--- src/rtl/operand_normalizer_pkg.sv ---
// rtl/operand_normalizer_pkg.sv - shared widths, state encoding and helpers for the operand normalizer
package operand_normalizer_pkg;

  localparam int IN_W      = 16;
  localparam int OUT_W     = 8;
  localparam int CNT_W     = 4;
  localparam int MAX_SHIFT = IN_W - OUT_W;

  // 2'b11 is unreachable in normal operation and is decoded as IDLE
  localparam logic [1:0] ST_IDLE  = 2'b00;
  localparam logic [1:0] ST_SHIFT = 2'b01;
  localparam logic [1:0] ST_DONE  = 2'b10;

  typedef logic [IN_W-1:0]  operand_t;
  typedef logic [OUT_W-1:0] norm_t;
  typedef logic [CNT_W-1:0] cnt_t;

  function automatic norm_t top_bits(input operand_t v);
    return v[IN_W-1:IN_W-OUT_W];
  endfunction

endpackage

--- src/rtl/operand_normalizer_if.sv ---
// rtl/operand_normalizer_if.sv - request/result bundle between a requester and the operand normalizer
interface operand_normalizer_if;
  import operand_normalizer_pkg::*;

  logic     start;
  operand_t data_in;
  logic     busy;
  logic     done;
  norm_t    norm_out;
  cnt_t     shift_cnt;
  logic     zero;

  modport master (
    output start, data_in,
    input  busy, done, norm_out, shift_cnt, zero
  );

  modport slave (
    input  start, data_in,
    output busy, done, norm_out, shift_cnt, zero
  );

endinterface

--- src/rtl/operand_normalizer_norm_shift_reg.sv ---
// rtl/operand_normalizer_norm_shift_reg.sv - loadable left shifter with zero fill; clr > ld > sh
module norm_shift_reg #(
  parameter int W = 16
) (
  input  logic         clk,
  input  logic         rst,
  input  logic         clr,
  input  logic         ld,
  input  logic         sh,
  input  logic [W-1:0] d,
  output logic [W-1:0] q
);

  always_ff @(posedge clk or posedge rst) begin
    if (rst) begin
      q <= '0;
    end else if (clr) begin
      q <= '0;
    end else if (ld) begin
      q <= d;
    end else if (sh) begin
      q <= {q[W-2:0], 1'b0};
    end
  end

endmodule

--- src/rtl/operand_normalizer.sv ---
// rtl/operand_normalizer.sv - shifts an operand left until MSB=1 or the cap, reports top bits and shift count
module operand_normalizer
  import operand_normalizer_pkg::*;
(
  input logic                clk,
  input logic                rst,
  operand_normalizer_if.slave bus
);

  logic [1:0] state;
  logic [1:0] state_next;
  operand_t   work;
  cnt_t       cnt;
  logic       zero_q;
  logic       ld;
  logic       sh;
  logic       at_cap;
  logic       stop;

  // MSB and cap are evaluated together; either ends the shifting
  always_comb begin
    at_cap     = (cnt == cnt_t'(MAX_SHIFT));
    stop       = work[IN_W-1] | at_cap;
    ld         = 1'b0;
    sh         = 1'b0;
    state_next = state;
    case (state)
      ST_SHIFT: begin
        if (stop) begin
          state_next = ST_DONE;
        end else begin
          sh = 1'b1;
        end
      end
      ST_DONE: begin
        state_next = ST_IDLE;
      end
      default: begin
        state_next = ST_IDLE;
        if (bus.start) begin
          ld         = 1'b1;
          state_next = ST_SHIFT;
        end
      end
    endcase
  end

  always_ff @(posedge clk or posedge rst) begin
    if (rst) begin
      state <= ST_IDLE;
    end else begin
      state <= state_next;
    end
  end

  always_ff @(posedge clk or posedge rst) begin
    if (rst) begin
      cnt    <= '0;
      zero_q <= 1'b0;
    end else if (ld) begin
      cnt    <= '0;
      zero_q <= (bus.data_in == '0);
    end else if (sh) begin
      cnt    <= cnt + cnt_t'(1);
    end
  end

  norm_shift_reg #(
    .W (IN_W)
  ) u_shift (
    .clk (clk),
    .rst (rst),
    .clr (1'b0),
    .ld  (ld),
    .sh  (sh),
    .d   (bus.data_in),
    .q   (work)
  );

  assign bus.busy      = (state == ST_SHIFT);
  assign bus.done      = (state == ST_DONE);
  assign bus.norm_out  = top_bits(work);
  assign bus.shift_cnt = cnt;
  assign bus.zero      = zero_q;

endmodule

--- src/flat_wrapper.sv ---
// flat-port wrapper written by rule: the top's interface ports become plain ports
module operand_normalizer_flat import operand_normalizer_pkg::*;
  (clk, rst, bus_start, bus_data_in, bus_busy, bus_done, bus_norm_out, bus_shift_cnt, bus_zero);
  operand_normalizer_if bus_i ();
  input logic clk;
  input logic rst;
  input wire logic [$bits(bus_i.start)-1:0] bus_start;
  input wire logic [$bits(bus_i.data_in)-1:0] bus_data_in;
  output wire logic [$bits(bus_i.busy)-1:0] bus_busy;
  output wire logic [$bits(bus_i.done)-1:0] bus_done;
  output wire logic [$bits(bus_i.norm_out)-1:0] bus_norm_out;
  output wire logic [$bits(bus_i.shift_cnt)-1:0] bus_shift_cnt;
  output wire logic [$bits(bus_i.zero)-1:0] bus_zero;
  assign bus_i.start = bus_start;
  assign bus_i.data_in = bus_data_in;
  assign bus_busy = bus_i.busy;
  assign bus_done = bus_i.done;
  assign bus_norm_out = bus_i.norm_out;
  assign bus_shift_cnt = bus_i.shift_cnt;
  assign bus_zero = bus_i.zero;
  operand_normalizer u_core (.clk(clk), .rst(rst), .bus(bus_i));
endmodule
--- config.mk ---
export PLATFORM = ihp-sg13g2
export DESIGN_NAME = operand_normalizer_flat
export DESIGN_NICKNAME = d
export VERILOG_FILES = /design/src/rtl/operand_normalizer_pkg.sv /design/src/rtl/operand_normalizer_if.sv /design/src/rtl/operand_normalizer_norm_shift_reg.sv /design/src/rtl/operand_normalizer.sv /design/src/flat_wrapper.sv
export SDC_FILE = /design/constraint.sdc
export NUM_CORES = 1
export LEC_CHECK = 0
export BUFFER_PORTS_ARGS = -buffer_cell sg13g2_buf_2
export CORE_ASPECT_RATIO = 0.7
export CORE_MARGIN = 22
export CORE_UTILIZATION = 25
export DETAILED_ROUTE_END_ITERATION = 10
export PLACE_DENSITY_LB_ADDON = 0.3
export SLEW_MARGIN = 30
export SYNTH_ARGS = -nofsm -noshare
export SYNTH_HDL_FRONTEND = slang
export SYNTH_SLANG_ARGS = --single-unit
--- constraint.sdc ---
create_clock -name clk -period 1.2 [get_ports clk]
set_clock_uncertainty 0.05 [all_clocks]
set_input_delay 0 -clock clk [delete_from_list [all_inputs] [get_ports clk]]
set_output_delay 0 -clock clk [all_outputs]
set_load 0.01 [all_outputs]
==> results.rst, run 1 <==
.. list-table::
   :header-rows: 1

   * - Metric
     - Value
   * - Result of the run
     - complete, no violations
   * - Clk sink count
     - 23
   * - CTS H-Tree Depth
     - 2
   * - Endpoint of the most critical register-to-register path
     - u_core.u_shift.q[6]$_DFFE_PP0P_
   * - Number of port buffers
     - 33
   * - Power density relative to cell area
     - between 1000 and 1500 nW/µm²
   * - Source of the worst register-to-register timing path
     - u_core.u_shift.q[15]$_DFFE_PP0P_
   * - Net Count, Synth
     - 173
   * - Fraction of final layout cells sized beyond drive strength 1
     - a little under a quarter
   * - Total stage count of the critical path
     - 5
   * - Most common cell after layout, fill and taps aside
     - sg13g2_buf_2
   * - Die Width
     - approximately 160 µm
   * - Placer Congestion
     - ~0.53
   * - Number of I/O pins
     - 34
   * - Reg clk slew, reported paths
     - 0.04 ns
   * - Critical Path AT
     - roughly 1.1 ns
   * - Avg WL per Cell
     - roughly 27 µm
   * - Unrepaired setup endpoints after global routing
     - no
   * - Number of distinct library cells after synthesis
     - 23
   * - Mapped Avg Cell Area
     - 15.6 µm²
   * - Sequential cell area
     - ~1100 µm²
   * - Worst hold path class
     - in2reg
   * - Setup total negative slack
     - 0 ns
   * - Remaining global-route overflow
     - 0
   * - Total Die Area
     - 20300 µm²
   * - CP Class
     - reg2reg
   * - Area added between synthesis and finish
     - 26.7%
   * - Core Area
     - between 9000 and 10000 µm²
   * - Worst ir drop on vdd
     - roughly 9.5 mV
   * - Required arrival time at the worst endpoint
     - approximately 1.2 ns
   * - Highest achievable clock rate
     - between 900 and 1000 MHz
   * - Cell Chain, Critical Path
     - inv_1 -> nand2_2 -> buf_2 -> o21ai_1 -> a22oi_1
   * - Max-fanout violation count
     - 0
   * - Maximum Capacitance Violations
     - 0
   * - Cell at the root of the clock tree
     - sg13g2_buf_4
   * - All-layer global routing usage
     - just under 4%
   * - Count of standard-cell rows
     - 21
   * - Worst-case reg-to-reg path depth
     - 5
   * - Number of global-route vias before repair
     - ~1400
   * - Initial DRC count
     - 50
   * - Cell depth of the worst hold path
     - 3
   * - Post-layout power
     - 3.04 mW
   * - Area of all placed cells without fillers
     - approximately 3000 µm²
   * - Clock latency at the later pin of the worst-skew pair
     - ~0.19 ns
   * - Number of antenna violations at the first check in global routing
     - 0
   * - Via count normalized by instance count
     - between 5 and 6
   * - Setup violation total in the final timing report
     - 0
   * - Slew at the pin with the worst max-slew slack
     - 0.267 ns
   * - Register-to-register setup slack
     - roughly 0.15 ns
   * - Nature of the critical path startpoint
     - flip-flop
   * - Endpoint class of the critical path
     - flip-flop
   * - Post-route DRC violation count
     - 0
   * - Chip height
     - 126 µm
   * - Top cell family by delay on the critical path
     - buffers and inverters
   * - Relative max-transition margin
     - 89.4%
   * - Max stage delay on crit path
     - 0.23 ns
   * - Number of diodes
     - 0
   * - CP max FO
     - 7
   * - Number of well-tap cells placed
     - 0
   * - Initial cell density of the core
     - approximately a quarter
   * - Placed inst area
     - 2690 µm²
   * - Total number of nets in the final design
     - about 230
   * - Commonest cells after routing, fill and taps aside
     - sg13g2_buf_2, sg13g2_dfrbpq_1, sg13g2_inv_1
   * - Worst Min Path Start
     - bus_start
   * - Register bit count reported by yosys
     - 23
   * - Footprint of the multi-input gates
     - between 900 and 1000 µm²
   * - Cell with the largest stage delay on the worst path
     - sg13g2_dfrbpq_1
   * - Number of synthesis warnings
     - 1
   * - WP buf/inv
     - 2
   * - Wire length of the first global-routing pass
     - 8880 µm
   * - Max-slew violation total from the final report
     - 0
   * - Post-synthesis cell count
     - around 150
   * - Sum of net half-perimeters after detailed placement
     - 4450 µm
   * - Final hold viol count
     - 0
   * - Worst Hold Slack
     - between 0.01 and 0.015 ns
   * - Post-synthesis sequential area ratio
     - between 40 and 50%
   * - Maximum root-to-sink buffer count
     - 2
   * - Time the worst path needs with I/O delays and setup
     - ~1.1 ns
   * - Count of buffers added by post-CTS timing repair for setup
     - 0
   * - Residual antenna-violating net count after detailed routing
     - 0
   * - Hold endpoint
     - u_core.bus.zero$_DFFE_PP0P_
   * - CTS tree
     - done
   * - Filler cell count in the final layout
     - 618
   * - Total routed wirelength
     - between 5000 and 6000 µm
   * - Final period util
     - 87.7%
   * - LEAKAGE
     - just over 400 nW
   * - Number of buffers created by CTS
     - 5
   * - Pin count of the biggest net entering global routing
     - 9
   * - Vias after detailed routing
     - 1261
   * - Synthesized cell area
     - between 2000 and 2500 µm²
   * - Initial DRT Pass Iterations
     - 4
## cell type report
cell class                 instances  share of cell area, %
inverter                          22                   4.30
sequential                        23                   37.1
clock buffer                       5                   2.39
multi-input combinational         91                   31.0
timing repair buffer              69                   25.0
clock inverter                     1                  0.179
## synth_stat cells (all sizes together)
cell / n / area (µm²)
nand3: 4 / 36.3
nor2: 4 / 29.0
nor3: 2 / 18.1
nand2b: 2 / 23.6
and3: 14 / 178
xnor2: 2 / 29.0
or4: 1 / 16.3
a21oi: 16 / 145
inv: 22 / 131
buf: 18 / 198
nand2: 5 / 39.9
a22oi: 15 / 163
nand4: 2 / 21.8
o21ai: 18 / 163
dfrbpq: 23 / 1130
nor4: 6 / 76.2
## report_power, final
| group | internal [mW] | switching, mW |
|---|---|---|
| registers | 1.48 | 0.145 |
| logic | 0.504 | 0.588 |
| clock network | 0.156 | 0.170 |
| total | 2.14 | 0.903 |
## worst min-delay path: cells and delay by family
kind / cells / cell delay (ns)
AND/OR/NAND/NOR: 1 / 0.08
buffers and inverters: 1 / 0.07
AO/OA/AOI/OAI: 1 / 0.07
## state kept, by name, indices dropped and copies added, names as in the netlist
signal	count
u_core.bus.shift_cnt	4
u_core.bus.zero	1
u_core.u_shift.q	16
u_core.state	2
## timing repair
item	in CTS	in global routing
setup endpoints to repair	0	2
endpoints found under the hold margin	16	0
hold buffers	16	0
resized for setup	0	1
## metal layers
layer	wire length, µm	vias up	GRT usage (%)	part of all wire [%]
Metal1	-	667	-	-
Metal2	2480	581	7.82	44
Metal3	3130	13	7.98	55
Metal4	39	0	0	0.69
Metal5	0	-	0	0
## through the flow
| step | utilization [%] | worst slack [ns] | std cells |
|---|---|---|---|
| floorplan | - | 0.196 | 154 |
| global placement | 29.1 | 0.140 | 189 |
| detailed placement | 29.1 | 0.119 | 189 |
| CTS | 32.8 | 0.0942 | 211 |
| global route | 32.8 | 0.0400 | 211 |
| finish | 32.8 | 0.147 | 211 |
## worst max-delay path by stage
stage                                              startpoint                              end  slack, ns
after floorplan           u_core.bus.shift_cnt[3]$_DFFE_PP0P_  u_core.u_shift.q[1]$_DFFE_PP0P_       0.20
after global placement       u_core.u_shift.q[15]$_DFFE_PP0P_  u_core.u_shift.q[7]$_DFFE_PP0P_       0.14
after detailed placement  u_core.bus.shift_cnt[3]$_DFFE_PP0P_  u_core.u_shift.q[6]$_DFFE_PP0P_       0.12
after CTS                 u_core.bus.shift_cnt[3]$_DFFE_PP0P_  u_core.u_shift.q[7]$_DFFE_PP0P_       0.09
after global routing         u_core.u_shift.q[15]$_DFFE_PP0P_  u_core.u_shift.q[7]$_DFFE_PP0P_       0.04
final                        u_core.u_shift.q[15]$_DFFE_PP0P_  u_core.u_shift.q[6]$_DFFE_PP0P_       0.15
## cell families (layout without fill, tap and decap cells)
| kind of cell | Yosys count | in the layout | share of synthesized area [%] |
|---|---|---|---|
| flops | 23 | 23 | 47.1 |
| buf+inv | 40 | 97 | 13.7 |
| simple gates | 40 | 40 | 18.3 |
| xor+xnor | 2 | 2 | 1.21 |
| compound gates | 49 | 49 | 19.7 |
(Power assumes the default switching activity.)
==> inputs of run 2 (changes only) <==
ABC_AREA = 1   (was unset)
CORE_UTILIZATION = 40   (was 25)
==> run 2 against run 1 <==
Via count is 7.2% lower. Flip-flop and latch count stayed put. Critical endpoint is now u_core.u_shift.q[14]$_DFFE_PP0P_. Count of clock-buffer cells in the layout stayed put.
==> results.rst, run 2 <==
.. list-table::
   :header-rows: 1

   * - Metric
     - Value
   * - Post-synthesis cell count
     - ~180
   * - Nature of the critical path startpoint
     - flip-flop
   * - Routing usage on Metal3
     - approximately 7.5%
   * - Residual antenna-violating net count after detailed routing
     - 0
   * - Endpoint of the most critical register-to-register path
     - u_core.u_shift.q[14]$_DFFE_PP0P_
   * - Die Width
     - 137 µm
   * - Unrepaired setup endpoints after global routing
     - no
   * - Clock latency at the later pin of the worst-skew pair
     - approximately 0.19 ns
   * - Worst Min Path Start
     - bus_data_in[9]
   * - Clk sink count
     - 23
   * - Worst ir drop on vdd
     - around 13 mV
   * - Highest achievable clock rate
     - 905 MHz
   * - Layer carrying the most global-route usage
     - Metal2
   * - Number of diodes
     - 0
   * - Post-route DRC violation count
     - 0
   * - Endpoint class of the critical path
     - flip-flop
   * - Setup violation total in the final timing report
     - 0
   * - Via count normalized by instance count
     - about 5.1
   * - Maximum root-to-sink buffer count
     - 2
   * - Hold endpoint
     - u_core.u_shift.q[9]$_DFFE_PP0P_
   * - Count of standard-cell rows
     - 17
   * - Metal4 routed WL
     - 48 µm
   * - Number of buffers created by CTS
     - 5
   * - Fraction of final layout cells sized beyond drive strength 1
     - 26.2%
   * - Commonest cells after routing, fill and taps aside
     - sg13g2_nand2_1, sg13g2_buf_2, sg13g2_nand3_1
   * - Sum of net half-perimeters after detailed placement
     - about 3800 µm
   * - Fin worst setup slack
     - ~0.096 ns
   * - Most frequent cells after synthesis
     - sg13g2_nand2_1, sg13g2_nand3_1, sg13g2_dfrbpq_1
   * - Largest register FFs
     - 16
   * - Area added between synthesis and finish
     - 18.4%
   * - Cell depth of the worst hold path
     - 5
   * - Register-to-register setup slack
     - between 0.09 and 0.1 ns
   * - Register bit count reported by yosys
     - 23
   * - Filler cell count in the final layout
     - ~390
   * - Initial cell density of the core
     - approximately two fifths
   * - Metal3 routed WL
     - ~2100 µm
   * - Sequential cell area
     - 1130 µm²
   * - CP Class
     - reg2reg
   * - All-layer global routing usage
     - under 10%
   * - Number of well-tap cells placed
     - 0
   * - Relative max-transition margin
     - around nine tenths
   * - Core Area
     - 5980 µm²
   * - Global Route Metal2 Usage
     - 10.9%
   * - Number of distinct library cells after synthesis
     - 16
   * - Mapped Avg Cell Area
     - roughly 13 µm²
   * - Placed inst area
     - approximately 2800 µm²
   * - Result of the run
     - complete, no violations
   * - Number of synthesis warnings
     - 1
   * - Most common cell in the synthesized netlist
     - sg13g2_nand2_1
   * - CP max FO
     - 7
   * - Number of I/O pins
     - 34
   * - Cell at the root of the clock tree
     - sg13g2_buf_4
   * - Initial DRT Pass Iterations
     - 4
   * - Number of antenna violations at the first check in global routing
     - 0
   * - Slew at the pin with the worst max-slew slack
     - roughly 0.22 ns
   * - Setup total negative slack
     - 0 ns
   * - Power density relative to cell area
     - ~1000 nW/µm²
   * - LEAKAGE
     - between 200 and 250 nW
   * - Net Count, Synth
     - 203
   * - Initial DRC count
     - 76
   * - Post-synthesis sequential area ratio
     - between 40% and 50%
   * - Avg WL per Cell
     - between 15 and 20 µm
   * - Footprint of the multi-input gates
     - 1100 µm²
   * - End-of-flow core utilization
     - about half
   * - Metal2 Wirelength
     - 2410 µm
   * - Placer Congestion
     - a little over 0.5
   * - Total Die Area
     - around 15000 µm²
   * - Remaining global-route overflow
     - 0
   * - Maximum Capacitance Violations
     - 0
   * - Area of all placed cells without fillers
     - slightly below 3000 µm²
   * - Final hold viol count
     - 0
   * - Time the worst path needs with I/O delays and setup
     - roughly 1.1 ns
   * - Max-slew violation total from the final report
     - 0
   * - Pin count of the biggest net entering global routing
     - 9
   * - Worst hold path class
     - in2reg
   * - Vias after detailed routing
     - around 1200
   * - Worst slack at placement
     - approximately 0.065 ns
   * - Worst-case reg-to-reg path depth
     - 10
   * - Required arrival time at the worst endpoint
     - roughly 1.2 ns
   * - Synthesized cell area
     - ~2400 µm²
   * - Area share of the largest cell type after synthesis
     - approximately 46%
   * - CTS tree
     - done
   * - Register with the most flip-flops
     - u_core.u_shift.q
   * - Max-fanout violation count
     - 0
   * - Number of port buffers
     - 33
   * - Most common cell after layout, fill and taps aside
     - sg13g2_nand2_1
   * - Total routed wirelength
     - between 4000 and 5000 µm
   * - Number of global-route vias before repair
     - about 1200
   * - Source of the worst register-to-register timing path
     - u_core.state[0]$_DFFE_PP0P_
   * - Critical Path AT
     - about 1.1 ns
   * - Wire length of the first global-routing pass
     - between 7000 and 8000 µm
   * - Most area-consuming cells after synthesis
     - sg13g2_dfrbpq_1, sg13g2_nand2_1, sg13g2_nand3_1
   * - CTS H-Tree Depth
     - 2
   * - Chip height
     - around 110 µm
   * - Final period util
     - just over 90%
   * - Reg clk slew, reported paths
     - about 0.040 ns
   * - Metal4 Usage GRT
     - 0%
   * - Cell type with the largest total area after synthesis
     - sg13g2_dfrbpq_1
   * - Leading register cell type out of synthesis
     - sg13g2_dfrbpq_1
   * - Total number of nets in the final design
     - 249
[run 2: cell count changes in the layout (fill, tap and decap cells not counted), moves of 3 or more]
cell | before | now
sg13g2_nand3_1 | 4 | 32
sg13g2_nor2_1 | 4 | 13
sg13g2_buf_4 | 5 | 8
sg13g2_and3_1 | 14 | 0
sg13g2_dlygate4sd3_1 | 16 | 1
sg13g2_a22oi_1 | 15 | 0
sg13g2_nor4_1 | 5 | 0
sg13g2_nand2_1 | 4 | 63
sg13g2_o21ai_1 | 18 | 3
sg13g2_inv_1 | 21 | 12
sg13g2_a21oi_1 | 16 | 4
sg13g2_nand2_2 | 1 | 11
[run 2: what timing repair did]
action                                  4_1_cts  5_1_grt
hold buffers                                  1        0
endpoints found under the setup margin        0       15
endpoints found under the hold margin         1        0
setup buffers                                 0        3
resized for setup                             0        1
[run 2: cell families (layout without fill, tap and decap cells)]
logic type             after synthesis  in the layout  share of synthesized area [%]
buffers and inverters               28             73                           8.71
AOI/OAI and AO/OA                    8              8                           3.20
and+or+nand+nor                    125            125                           41.8
DFF                                 23             23                           46.2
[run 2: critical path, stage by stage, from the launching register on]
cell             delay, ns
sg13g2_dfrbpq_1       0.20
sg13g2_inv_1          0.05
sg13g2_nand2_2        0.10
sg13g2_nand3_1        0.08
sg13g2_buf_4          0.11
sg13g2_buf_1          0.07
sg13g2_buf_1          0.14
sg13g2_nand2_1        0.07
sg13g2_nand2_1        0.04
sg13g2_nand2_1        0.05
sg13g2_nand2_1        0.03
[run 2: how the worst max path moves through the flow]
| stage | from | end | slack (ns) | cells past startpoint |
|---|---|---|---|---|
| final | u_core.state[0]$_DFFE_PP0P_ | u_core.u_shift.q[14]$_DFFE_PP0P_ | 0.1 | 10 |
| after global routing | u_core.state[0]$_DFFE_PP0P_ | u_core.u_shift.q[14]$_DFFE_PP0P_ | 0.002 | 10 |
| after CTS | u_core.state[0]$_DFFE_PP0P_ | u_core.u_shift.q[12]$_DFFE_PP0P_ | 0.06 | 7 |
| after detailed placement | u_core.state[0]$_DFFE_PP0P_ | u_core.u_shift.q[2]$_DFFE_PP0P_ | 0.07 | 9 |
| after global placement | u_core.bus.shift_cnt[0]$_DFFE_PP0P_ | u_core.u_shift.q[3]$_DFFE_PP0P_ | 0.14 | 7 |
| after floorplan | u_core.bus.shift_cnt[1]$_DFFE_PP0P_ | u_core.u_shift.q[0]$_DFFE_PP0P_ | 0.25 | 6 |
[run 2: routing by layer]
metal | up-vias | share of wire, %
Metal1 | 681 | -
Metal2 | 480 | 53
Metal3 | 9 | 46
Metal4 | 0 | 1.0
Metal5 | - | 0
[run 2: per-stage QoR]
step                instances  total power, mW  hold WS, ns
floorplan                 184             2.36       0.0494
global placement          219             2.70        0.141
detailed placement        219             2.72        0.144
CTS                       226             3.04       0.0117
global route              229             3.25       0.0303
finish                    229             3.02       0.0201
[run 2: cell type report]
| type | count | area share (%) |
|---|---|---|
| repair buffers | 55 | 17.7 |
| inverters | 12 | 2.45 |
| flip-flops and latches | 23 | 39.1 |
| clock inverters | 1 | 0.189 |
| multi-input cells | 133 | 38.1 |
| clock buffers | 5 | 2.52 |
[run 2: report_power, final]
group	switching, mW	internal, mW	total [mW]
registers	0.124	1.44	1.57
clock network	0.158	0.156	0.314
logic	0.642	0.496	1.14
total	0.924	2.10	3.02
